File: config.mk
export PLATFORM = asap7
export DESIGN_NAME = count_bcd_display
export DESIGN_NICKNAME = d
export VERILOG_FILES = /design/src/rtl/count_bcd_display.sv
export SDC_FILE = /design/constraint.sdc
export NUM_CORES = 1
export LEC_CHECK = 0
export BUFFER_PORTS_ARGS = -buffer_cell BUFx2_ASAP7_75t_R
export CAP_MARGIN = 40
export CORE_MARGIN = 2
export CORE_UTILIZATION = 38
export CORNER = BC
export DETAILED_ROUTE_END_ITERATION = 16
export GPL_ROUTABILITY_DRIVEN = 0
export PLACE_DENSITY = 0.68
export SETUP_SLACK_MARGIN = 10.0
export SLEW_MARGIN = 20
export SYNTH_ARGS = -nofsm -noshare
export SYNTH_HDL_FRONTEND = slang
export SYNTH_SLANG_ARGS = --single-unit
File: constraint.sdc
# times in ps, capacitances in fF
create_clock -name clk -period 255 [get_ports clk]
set_input_delay 38.25 -clock clk [delete_from_list [all_inputs] [get_ports clk]]
set_output_delay 38.25 -clock clk [all_outputs]
set_load 1 [all_outputs]
File: src/rtl/count_bcd_display.sv
// Binary-to-BCD converter (double dabble) feeding a two-digit multiplexed 7-segment display.
// Optional macro LEADING_ZERO_BLANK_EN blanks the tens digit while it is zero.
module count_bcd_display #(
  parameter int unsigned SCAN_DIV = 4
) (
  input  logic       clk,
  input  logic       rst,
  input  logic [6:0] count_in,
  output logic [3:0] bcd_tens,
  output logic [3:0] bcd_ones,
  output logic       bcd_valid,
  output logic [6:0] seg,
  output logic [1:0] an
);

  localparam int unsigned BIN_W  = 7;
  localparam int unsigned SR_W   = 15;
  localparam int unsigned ITER_W = 3;
  localparam int unsigned SCAN_W = 8;

  localparam logic [ITER_W-1:0] LAST_ITER = ITER_W'(BIN_W - 1);
  localparam logic [SCAN_W-1:0] SCAN_LAST = SCAN_W'(SCAN_DIV - 1);
  localparam logic [BIN_W-1:0]  MAX_VAL   = 7'd99;

  typedef enum logic [1:0] {
    IDLE  = 2'd0,
    SHIFT = 2'd1,
    DONE  = 2'd2
  } state_t;

  state_t            state, state_nx;
  logic [SR_W-1:0]   sr, sr_nx;
  logic [ITER_W-1:0] iter, iter_nx;
  logic              load_c;
  logic [BIN_W-1:0]  cap_c;
  logic [SCAN_W-1:0] scan, scan_nx;
  logic [1:0]        an_nx;
  logic [6:0]        seg_nx;
  logic [3:0]        digit_c;
  logic              blank_c;

  // Shift register layout: {tens[14:11], ones[10:7], binary[6:0]}
  function automatic logic [SR_W-1:0] dabble(input logic [SR_W-1:0] v);
    logic [SR_W-1:0] t;
    t = v;
    if (t[14:11] >= 4'd5) t[14:11] = t[14:11] + 4'd3;
    if (t[10:7]  >= 4'd5) t[10:7]  = t[10:7]  + 4'd3;
    return {t[SR_W-2:0], 1'b0};
  endfunction

  function automatic logic [6:0] seg_enc(input logic [3:0] d);
    logic [6:0] s;
    case (d)
      4'd0:    s = 7'h3F;
      4'd1:    s = 7'h06;
      4'd2:    s = 7'h5B;
      4'd3:    s = 7'h4F;
      4'd4:    s = 7'h66;
      4'd5:    s = 7'h6D;
      4'd6:    s = 7'h7D;
      4'd7:    s = 7'h07;
      4'd8:    s = 7'h7F;
      4'd9:    s = 7'h6F;
      default: s = 7'h00;
    endcase
    return s;
  endfunction

  assign cap_c = (count_in > MAX_VAL) ? MAX_VAL : count_in;

  // Conversion FSM: capture, seven dabble steps, load
  always_comb begin
    state_nx = state;
    sr_nx    = sr;
    iter_nx  = iter;
    load_c   = 1'b0;
    case (state)
      IDLE: begin
        sr_nx    = {8'd0, cap_c};
        iter_nx  = '0;
        state_nx = SHIFT;
      end
      SHIFT: begin
        sr_nx   = dabble(sr);
        iter_nx = iter + ITER_W'(1);
        if (iter == LAST_ITER) state_nx = DONE;
      end
      DONE: begin
        load_c   = 1'b1;
        state_nx = IDLE;
      end
      default: state_nx = IDLE;
    endcase
  end

`ifdef LEADING_ZERO_BLANK_EN
  assign blank_c = an_nx[1] && (bcd_tens == 4'd0);
`else
  assign blank_c = 1'b0;
`endif

  // Display scan: seg always encodes the digit the upcoming an value selects
  always_comb begin
    scan_nx = scan + SCAN_W'(1);
    an_nx   = an;
    seg_nx  = seg;
    digit_c = an[0] ? bcd_tens : bcd_ones;
    if (scan == SCAN_LAST) begin
      scan_nx = '0;
      an_nx   = {an[0], an[1]};
      seg_nx  = blank_c ? 7'h00 : seg_enc(digit_c);
    end
  end

  always_ff @(posedge clk) begin
    if (!rst) begin
      state     <= IDLE;
      sr        <= '0;
      iter      <= '0;
      bcd_tens  <= 4'd0;
      bcd_ones  <= 4'd0;
      bcd_valid <= 1'b0;
      scan      <= '0;
      an        <= 2'b01;
      seg       <= 7'h3F;
    end else begin
      state     <= state_nx;
      sr        <= sr_nx;
      iter      <= iter_nx;
      bcd_valid <= load_c;
      if (load_c) begin
        bcd_tens <= sr[14:11];
        bcd_ones <= sr[10:7];
      end
      scan <= scan_nx;
      an   <= an_nx;
      seg  <= seg_nx;
    end
  end

endmodule

# After elaboration in Yosys (flattened, before gate mapping)
# Memories as Yosys holds them, arrays and structs flattened. A register that Yosys moved wholly into a read port is not among the register bits.
# Cells that the tools add are included.
dict set report totals {
  ff_bits 39
  romBits 112
  input_bits 9
  output_inout_bits 18
  word_cells 35
  mem_count 1
}
dict set report op_classes {
  addsub 4
  n_lt_le_gt_ge 3
  eq_ne 5
  muxes 9
  bitwise_logic 1
  n_reduce_logical 4
}
# memory words width rd rd_ports_with_merged_regs write_ports line_no
set memory_table {}
lappend memory_table {{(name not given)} 16 7 1 1 0 53} ;# case (d)
# op n
set op_table {}
lappend op_table {{15-bit case mux with 2 select lines} 1}
lappend op_table {{8-bit by 1-bit adder with 8-bit output, second input constant} 1}
lappend op_table {{8-bit by 2-bit == test with 1-bit output, second input constant} 1}
lappend op_table {{4-bit by 3-bit >= comparator with 1-bit output, second input constant} 2}
lappend op_table {{4-bit two-way mux} 2}
lappend op_table {{7-bit > comparator, second input constant} 1}
lappend op_table {{7-bit two-way mux} 1}
lappend op_table {{3-bit case mux with 2 select lines} 1}
lappend op_table {{4-bit by 2-bit adder with 4-bit output, second input constant} 1}
lappend op_table {{2-bit case mux with 2 select lines} 1}
lappend op_table {{3-bit by 1-bit adder with 3-bit output, second input constant} 1}
lappend op_table {{3-bit by 2-bit adder with 3-bit output, second input constant} 1}
lappend op_table {{3-bit == test, second input constant} 1}
lappend op_table {{3-bit two-way mux} 1}
lappend op_table {{2-bit by 1-bit == test with 1-bit output, second input constant} 1}
lappend op_table {{2-bit == test, second input constant} 1}
lappend op_table {{2-bit zero test} 1}
lappend op_table {{2-bit two-way mux} 1}
lappend op_table {{2-bit != test, second input constant} 1}
lappend op_table {{2-bit nonzero test} 1}
lappend op_table {{2-bit OR reduction} 1}
lappend op_table {{1-bit zero test} 1}
lappend op_table {{1-bit two-way mux} 1}
lappend op_table {{1-bit inverter} 1}

# Logic depth before layout (Yosys ltp)
# Gate-level depths: netlist (run 1).
dict set report logic_depth {
  word_depth 3
  depth_mapped 7
  ltp_nobuf 5
}

# Worst setup path after synthesis (run 1)
# OpenSTA, ideal clock, no wires.
dict set report synth_timing {
  kind {register to register}
  startpoint {register scan[0]}
  endpoint {register scan[7]}
  arrival_ps 173.7
  path_slack_ps 66.4
  stages_incl_launch_ff 6
  path_buffers 0
  period_less_slack_ps 188.6
  path_cell_list {DFFHQNx1 OR3x1 OR3x1 OR3x1 XOR2x2 AND2x4}
}
dict set report synth_between {
  elab_chain_cells 2
}
# element line_no
set synth_lines {}
lappend synth_lines {{from (decl)} 36} ;# logic [SCAN_W-1:0] scan, scan_nx;
lappend synth_lines {{from (signal assigned)} 135} ;# scan <= scan_nx;
lappend synth_lines {{branches (longest 2 deep; another with 8-bit by 1-bit adder with 8-bit output)} --}
# Several ways; the timed one is not identified.
# A chain may end at the register's enable or synchronous reset.

# Worst setup path after layout (run 1)
# Ends and elaborated chain as after synthesis.

==> metrics, run 1 <==
CP Launch Type flop; YS warnings 1; crit path max fanout 5; # Post-CTS Setup Buffers 0; Max clock buf depth 2; Pleak 22.2 nW; max_slew headroom 81.9%; Net Sw Frac 25.4%; GRT Resource Usage Total 3.77%; first-pass GRT wire length 894 um; asr flop ratio synth 0%; Logic pwr share 12.1%; Synth cell types 33; Setup-failing EPs final 0; Synth Instances 243; Worst-Skew Late Latency 40 ps; gr ovfl total 0; Initial Utilization 39.5%; Flop pwr share 62.2%; CTS tree done; Area contributors post-synth DFFHQNx1, OA211x2, NAND2x1; Hold Crit Class in -> reg; drt pass-1 iters 4; Cell Pwr Density 13000 mW/mm^2; total negative setup slack 0 ps; First DRT Iteration DRCs 37; Core ar. 80.8 sq um; FMAX 5230 MHz; Worst Max-Slew Pin Slew 58.0 ps; R2R Setup Slk 64 ps; Die Wd 13.2 um; CTS Buf Count 5; # hold bufs at CTS 0; grt peak-use layer M2; Worst Path Arrival 226 ps; row cnt 33; Placed Area 34.9 sq um; max cap viols 0; Root Buffer Master BUFx2; post-detail-place hpwl 401 um; Yosys top cell area share 42.0%; Sw Pwr 0.000117 W; synthesized area 31.9 sq um; post-synthesis simple-gate area fraction 20.3%; CTS Sinks 46; M3 GRT Util 7.25%; commonest non-fill, non-tap cell in the layout DFFHQNx1; Die Span Y 13.2 um; GR Util M4 1.53%; largest net degree at the start of global routing 19; critical setup path kind reg -> reg; post-synthesis compound-gate area fraction 26.3%; Tcrit/Tclk final 75.0%; Reg-to-Reg Start scan[0]; Int Pwr 0.000345 W; main combinational cell family by area after synthesis compound AO/OA/AOI/OAI gates; Final ANT Viol Nets 0; clock-pin slew on the worst setup and hold paths 28 ps; crit path capture type flop; worst vdd ir 0.00318 V; Synth-to-Final Area Change 10.9%; share of cells above drive strength 1 34.0%; clock power share 25.7%; Die Footprint 173 sq um; GR Layer Usage M2 8.36%; Final Hold Vio Count 0; xor/xnor share of the synthesized area 3.56%; H-tree Lvls 2; ant diodes 0; hold path depth 3; wirelength, routed 524 um; Max Clock Skew 3.16 ps; r2r worst-path depth 5; Critical R2R Capture scan[7]; fin util 43.8%; detailed-route via count 2057; vias in the first global route 1939; Worst Path Required 290 ps; syn_nets 252; post-cts resize count 0; number of synthesized register bits 46; crit path time final 191 ps; WHS Endpoint sr[3]; vias per cell 6.21; Slew Limit Fails 0; status complete, no violations; post-route cell area 35.4 sq um; cell taking the most area after synthesis DFFHQNx1; RSZ-0062 raised after global routing no; I/O Pins 27; Buffers on Ports 26; Mean Syn Cell Area 0.131 sq um; adder-cell area share of the yosys netlist 0%; hold_sp count_in[3]; sequential share of the synthesized area 42.0%; most frequent cells in the layout DFFHQNx1, BUFx2, INVx1; ys flop type DFFHQNx1; final net count 274; Min Hold Slack 22.6 ps; drt wl/cell 1.58 um; final routed DRC violation total 0
==> worst max-delay path, cell delays in order (launching register included) <==
cell	delay, ps
DFFHQNx1	53
OR3x1	35
OR3x1	32
OR3x1	27
XOR2x2	26
AND2x4	13
==> cells in the mapped netlist (7+ instances only) <==
library cell	count
OR3x1	13
OA21x2	10
AND3x1	8
AO21x1	14
AND2x2	13
NAND2x1	18
DFFHQNx1	46
NOR2x1	9
OAI22x1	7
INVx1	31
OA211x2	15
BUFx2	12
==> final cells by class <==
cell class | instances | area (sq um)
fill | 424 | 45.4
multi-input combinational | 151 | 16.0
sequential | 46 | 13.4
timing repair buffer | 29 | 2.16
tap | 66 | 1.92
inverter | 32 | 1.41
clock buffer | 7 | 0.510
==> worst max-delay path by stage <==
stage / startpoint / end
floorplan: scan[0] / scan[7]
global placement: scan[0] / scan[7]
detailed placement: scan[0] / scan[7]
CTS: scan[0] / scan[7]
global route: scan[0] / scan[7]
finish: scan[0] / scan[7]
==> metrics by stage <==
step | power (W) | cells | worst slack, ps
floorplan | 0.000345 | 243 | 66.4
global placement | 0.000354 | 324 | 63.3
detailed placement | 0.000355 | 324 | 60.4
CTS | 0.000467 | 331 | 63.8
global route | 0.000476 | 331 | 59.6
finish | 0.000462 | 331 | 63.6
==> metal layers <==
| layer | part of all wire (%) | routed length (um) | vias to the layer above |
|---|---|---|---|
| M2 | 43 | 223 | 1088 |
| M1 | - | - | 875 |
| M3 | 48 | 251 | 72 |
| M4 | 6.1 | 32 | 22 |
| M7 | 0 | 0 | - |
| M5 | 3.1 | 16 | 0 |
| M6 | 0 | 0 | 0 |
==> power by group through the flow <==
stage          registers (W)  clock network (W)  logic (W)
6_report            0.000287           0.000119  0.0000559
5_1_grt             0.000288           0.000128  0.0000592
4_1_cts             0.000287           0.000123  0.0000566
3_5_place_dp        0.000298                  0  0.0000565
3_3_place_gp        0.000298                  0  0.0000563
2_1_floorplan       0.000296                  0  0.0000487
==> logic make-up after synthesis <==
kind of cell / Yosys count
buffers and inverters: 46
XOR/XNOR: 7
flip-flops: 46
AO/OA/AOI/OAI: 72
AND/OR/NAND/NOR: 72
==> sequential cells by signal (all words and copies together) (netlist names) <==
name / count
iter: 3
bcd_tens: 4
state: 2
seg: 7
bcd_ones: 4
an: 2
scan: 8
bcd_valid: 1
sr: 15
Power figures use the tool's default switching activity.
==> run 2, diff against run 1 <==
- PLACE_DENSITY: 0.68 -> 0.7
- clock period: 255 -> 170 ps (I/O delays scaled with it)
==> metrics, run 2 (synthesis results as in run 1) <==
status complete, no violations; Pleak 26.0 nW (+17%); Max clock buf depth 2 (unchanged); Worst-Skew Late Latency 40 ps (about the same); max_slew headroom 80.8% (-1.1 points); Min Hold Slack 7.46 ps (-15.2 ps); H-tree Lvls 2 (unchanged); CTS Buf Count 5 (unchanged); Final Hold Vio Count 0 (unchanged); FMAX 6140 MHz (+18%); commonest non-fill, non-tap cell in the layout DFFHQNx1; routed wl M3 291 um (+16%); CP max-delay cell DFFHQNx2; GRT Resource Usage Total 3.99% (+0.22 points); Final Power 0.000781 W (+69%); Buffers on Ports 26 (unchanged); I/O Pins 27 (unchanged); WHS Endpoint state[1]; drt wl/cell 1.59 um (+0.36%); Placed Cells 341 (+5.2%); worst slack at placement 0.0394 ps (-60.4 ps); max reg flops 15 (unchanged); ant diodes 0 (unchanged); worst vdd ir 0.00570 V (+79%); Die Span Y 13.2 um (unchanged); Max Clock Skew 3.46 ps (+0.305 ps); Worst Path Arrival 194 ps (-32 ps); M4 wire len 28 um (-13%); most frequent cells in the layout DFFHQNx1, BUFx2, INVx1; Reg with most FFs sr; hold path depth 3 (unchanged); max cap viols 0 (unchanged); crit path capture type flop; vias per cell 6.12 (-1.5%); drt pass-1 iters 4 (unchanged); First DRT Iteration DRCs 71 (+92%); detailed-route via count 2172 (+5.6%); CP Launch Type flop; Die Footprint 173 sq um (unchanged); CTS tree done; Cell Pwr Density 20400 mW/mm^2 (+56%); setup ws final 7.27 ps (-56.4 ps); Worst path max stage delay 57 ps (+4 ps); Final ANT Viol Nets 0 (unchanged); final routed DRC violation total 0 (unchanged); fin cells 355 (+7.3%); fin util 47.4% (+3.6 points); CTS Sinks 46 (unchanged); Setup-failing EPs final 0 (unchanged); share of cells above drive strength 1 41.2% (+7.2 points); first-pass GRT wire length 938 um (+4.9%); Slew Limit Fails 0 (unchanged); grt peak-use layer M3; final net count 298 (+8.8%); Synth-to-Final Area Change 19.9%; RSZ-0062 raised after global routing yes; critical setup path kind reg -> reg; clock-pin slew on the worst setup and hold paths 29 ps (about the same); Die Wd 13.2 um (unchanged); biggest registers after layout sr: 15 flops, scan: 8 flops, seg: 7 flops; Hold Crit Class in -> reg; hold_sp rst; M3 GRT Util 8.40% (+1.1 points); vias in the first global route 2080 (+7.3%); post-detail-place hpwl 426 um (+6.2%); Worst path most repeated cell AO21x2; Worst Path Required 201 ps (-89 ps); row cnt 33 (unchanged); Tcrit/Tclk final 95.7% (+21 points); Reg-to-Reg Start an[0]; GR Layer Usage M2 8.20% (-0.16 points); CP cell instances AND2x4 > AO21x2 > AO21x2 > XNOR2x2 > AOI22x1; crit path time final 163 ps (-28.6 ps); R2R Setup Slk 7 ps (-56 ps); crit path max fanout 7 (+2); gr ovfl total 0 (unchanged); M2 WL 228 um (+2.2%); Critical R2R Capture seg[0]; Initial Utilization 39.5% (unchanged); # hold bufs at CTS 0 (unchanged); GR Util M4 1.46% (-0.067 points); Root Buffer Master BUFx2; Worst Max-Slew Pin Slew 61.6 ps (+3.53 ps); r2r worst-path depth 5 (unchanged); wirelength, routed 564 um (+7.6%); largest net degree at the start of global routing 29 (+10); Core ar. 80.8 sq um (unchanged)
[run 2: routing by layer]
metal,up-vias,part of all wire [%]
M4,22,5.0
M2,1161,40
M3,66,52
M5,0,2.7
M7,-,0
M6,0,0
M1,923,-
[run 2: power by group]
part	total, W	switching [W]	internal (W)
logic	0.000104	0.0000484	0.0000560
clock network	0.000247	0.000127	0.000120
registers	0.000430	0.00000985	0.000420
[run 2: worst max-delay path: cells and delay by family (launching register included)]
| kind | cells | cell delay [ps] |
|---|---|---|
| AO/OA/AOI/OAI | 3 | 56 |
| XOR/XNOR | 1 | 20 |
| flip-flops | 1 | 57 |
| AND/OR/NAND/NOR | 1 | 20 |
[run 2: timing repair]
action,4_1_cts,5_1_grt
gates resized for setup,3,3
pin swaps,5,2
setup endpoints to repair,7,11
setup buffers,5,2
[run 2: worst max path at each step]
stage	from	endpoint	slack (ps)	cells past startpoint
floorplan	scan[0]	scan[7]	-16	5
global placement	an[0]	seg[1]	2	5
detailed placement	an[0]	seg[5]	0.04	5
CTS	an[0]	seg[0]	7	5
global route	scan[1]	seg[6]	3	6
finish	an[0]	seg[0]	7	5
[run 2: area by class of cell]
type / instances / area, sq um
Inverter: 32 / 1.43
Clock buffer: 7 / 0.831
Tap cell: 66 / 1.92
Sequential cell: 46 / 13.4
Fill cell: 413 / 42.5
Multi-Input combinational cell: 151 / 16.3
Timing Repair Buffer: 53 / 4.37
[run 2: per-stage QoR]
stage / area [sq um] / TNS [ps]
finish: 38.3 / 0
global route: 38.3 / 0
CTS: 37.9 / 0
detailed placement: 36.6 / 0
global placement: 36.6 / 0
floorplan: 32.0 / -16.3
==> run 3, diff against run 2 <==
- CORE_ASPECT_RATIO: unset -> 1.1
==> metrics, run 3 (synthesis results as in run 1) <==
status complete, no violations; # hold bufs at CTS 0 (unchanged); max reg flops 15 (unchanged); most frequent cells in the layout DFFHQNx1, BUFx2, INVx1; Placed Area 36.8 sq um (+0.64%); Worst Setup SP an[0]; RSZ-0062 raised after global routing yes; fin util 47.2% (-0.21 points); post-detail-place hpwl 433 um (+1.8%); Worst Max-Slew Pin Slew 52.7 ps (-8.90 ps); first-pass GRT wire length 944 um (+0.64%); final net count 297 (-0.34%); Critical R2R Capture seg[1]; Initial Utilization 39.1% (-0.39 points); biggest registers after layout sr: 15 flops, scan: 8 flops, seg: 7 flops; max_slew headroom 83.5% (+2.8 points); Tcrit/Tclk final 96.2% (+0.48 points); clock-pin slew on the worst setup and hold paths 33 ps (+5 ps); max cap viols 0 (unchanged); Pleak 26.0 nW (about the same); Root Buffer Master BUFx2; Worst Path Required 215 ps (+13 ps); hold_sp rst; Max Clock Skew 4.72 ps (+1.26 ps); wirelength, routed 554 um (-1.8%); Die Footprint 173 sq um (about the same); worst slack at placement -0.451 ps (-0.491 ps); detailed-route via count 2193 (+0.97%); vias in the first global route 2090 (+0.48%); Core ar. 81.6 sq um (+1.0%); setup ws final 6.46 ps (-0.809 ps); CP Launch Type flop; crit path capture type flop; H-tree Lvls 2 (unchanged); vias per cell 6.11 (-0.16%); final routed DRC violation total 0 (unchanged); Die Span Y 13.6 um (+3.4%); critical setup path kind reg -> reg; drt pass-1 iters 2 (-2); Worst-Skew Late Latency 43 ps (+2 ps); crit path max fanout 7 (unchanged); CTS Buf Count 5 (unchanged); GRT Resource Usage Total 4.06% (+0.063 points); First DRT Iteration DRCs 31 (-56%); Final Hold Vio Count 0 (unchanged); Slew Limit Fails 0 (unchanged); M4 wire len 31 um (+11%); crit path time final 164 ps (+0.809 ps); Setup-failing EPs final 0 (unchanged); CTS Sinks 46 (unchanged); ant diodes 0 (unchanged); worst vdd ir 0.00743 V (+30%); M2 WL 217 um (-4.8%); Buffers on Ports 26 (unchanged); Final Power 0.000841 W (+7.7%); R2R Setup Slk 6 ps (about the same); Reg with most FFs sr; r2r worst-path depth 5 (unchanged); Cell Pwr Density 21800 mW/mm^2 (+7.1%); commonest non-fill, non-tap cell in the layout DFFHQNx1; fillers 415 (+0.48%); Die Wd 12.7 um (-3.2%); gr ovfl total 0 (unchanged); Worst Path Arrival 208 ps (+14 ps); hold path depth 2 (-1); share of cells above drive strength 1 40.8% (-0.35 points); post-route cell area 38.5 sq um (+0.57%); drt wl/cell 1.54 um (-2.9%); largest net degree at the start of global routing 23 (-21%); Hold Crit Class in -> reg; CTS tree done; Synth-to-Final Area Change 20.6%; WHS Endpoint state[0]; highest metal used M5; Max clock buf depth 2 (unchanged); I/O Pins 27 (unchanged); Reg-to-Reg Start an[0]; FMAX 6110 MHz (-0.49%); Final ANT Viol Nets 0 (unchanged); row cnt 35 (+6.1%); routed wl M3 284 um (-2.4%)
-- run 3: cell count changes in the layout (fill, tap and decap cells not counted) --
| cell | delta |
|---|---|
| NAND2x1 | +1 |
| AND2x2 | +1 |
| BUFx12 | -1 |
| AND2x4 | -1 |
| NAND2x2 | -1 |
| BUFx24 | +1 |
| BUFx3 | -1 |
| INVx5 | +1 |
-- run 3: metrics by stage --
| step | instances | setup TNS, ps | hold slack [ps] |
|---|---|---|---|
| global route | 359 | 0 | 1.62 |
| detailed placement | 347 | -0.451 | 35.5 |
| global placement | 347 | 0 | 35.4 |
| finish | 359 | 0 | 3.68 |
| CTS | 355 | 0 | 3.05 |
| floorplan | 243 | -16.3 | 32.8 |
-- run 3: layout make-up --
type / instances / area, sq um / share of cell area (%)
clock buffers: 7 / 1.04 / 2.69
repair buffers: 52 / 4.29 / 11.1
clock inverters: 1 / 0.102 / 0.265
inverters: 32 / 1.43 / 3.71
flip-flops and latches: 46 / 13.4 / 34.9
well taps: 70 / 2.04 / 5.30
multi-input cells: 151 / 16.2 / 42.0
-- run 3: per-layer routing --
metal	vias up	track usage (%)
M1	921	-
M2	1181	8.24
M3	70	8.61
M4	21	1.45
M5	0	1.36
M6	0	0
M7	-	0
-- run 3: worst max-delay path, cell delays in order, from the launching register on --
cell and delay [ps]:
DFFHQNx2 58, AND2x2 21, AO21x2 23, XNOR2x1 18, OA211x2 23, OR3x1 20
-- run 3: what timing repair did --
action / 4_1_cts / 5_1_grt
resized for setup: 3 / 1
setup endpoints to repair: 8 / 10
setup buffers: 0 / 4
gates cloned: 0 / 0
pin swaps: 1 / 3
-- run 3: how the worst max path moves through the flow --
| stage | to | slack, ps |
|---|---|---|
| floorplan | scan[7] | -16 |
| global placement | seg[5] | 3 |
| detailed placement | seg[1] | -0.5 |
| CTS | seg[0] | 6 |
| global route | seg[0] | 2 |
| finish | seg[1] | 6 |
-- run 3: power breakdown --
| part | total [W] | internal (W) | switching, W |
|---|---|---|---|
| clock network | 0.000308 | 0.000164 | 0.000144 |
| logic | 0.000103 | 0.0000553 | 0.0000480 |
| registers | 0.000429 | 0.000420 | 0.00000930 |
| total | 0.000841 | 0.000640 | 0.000201 |
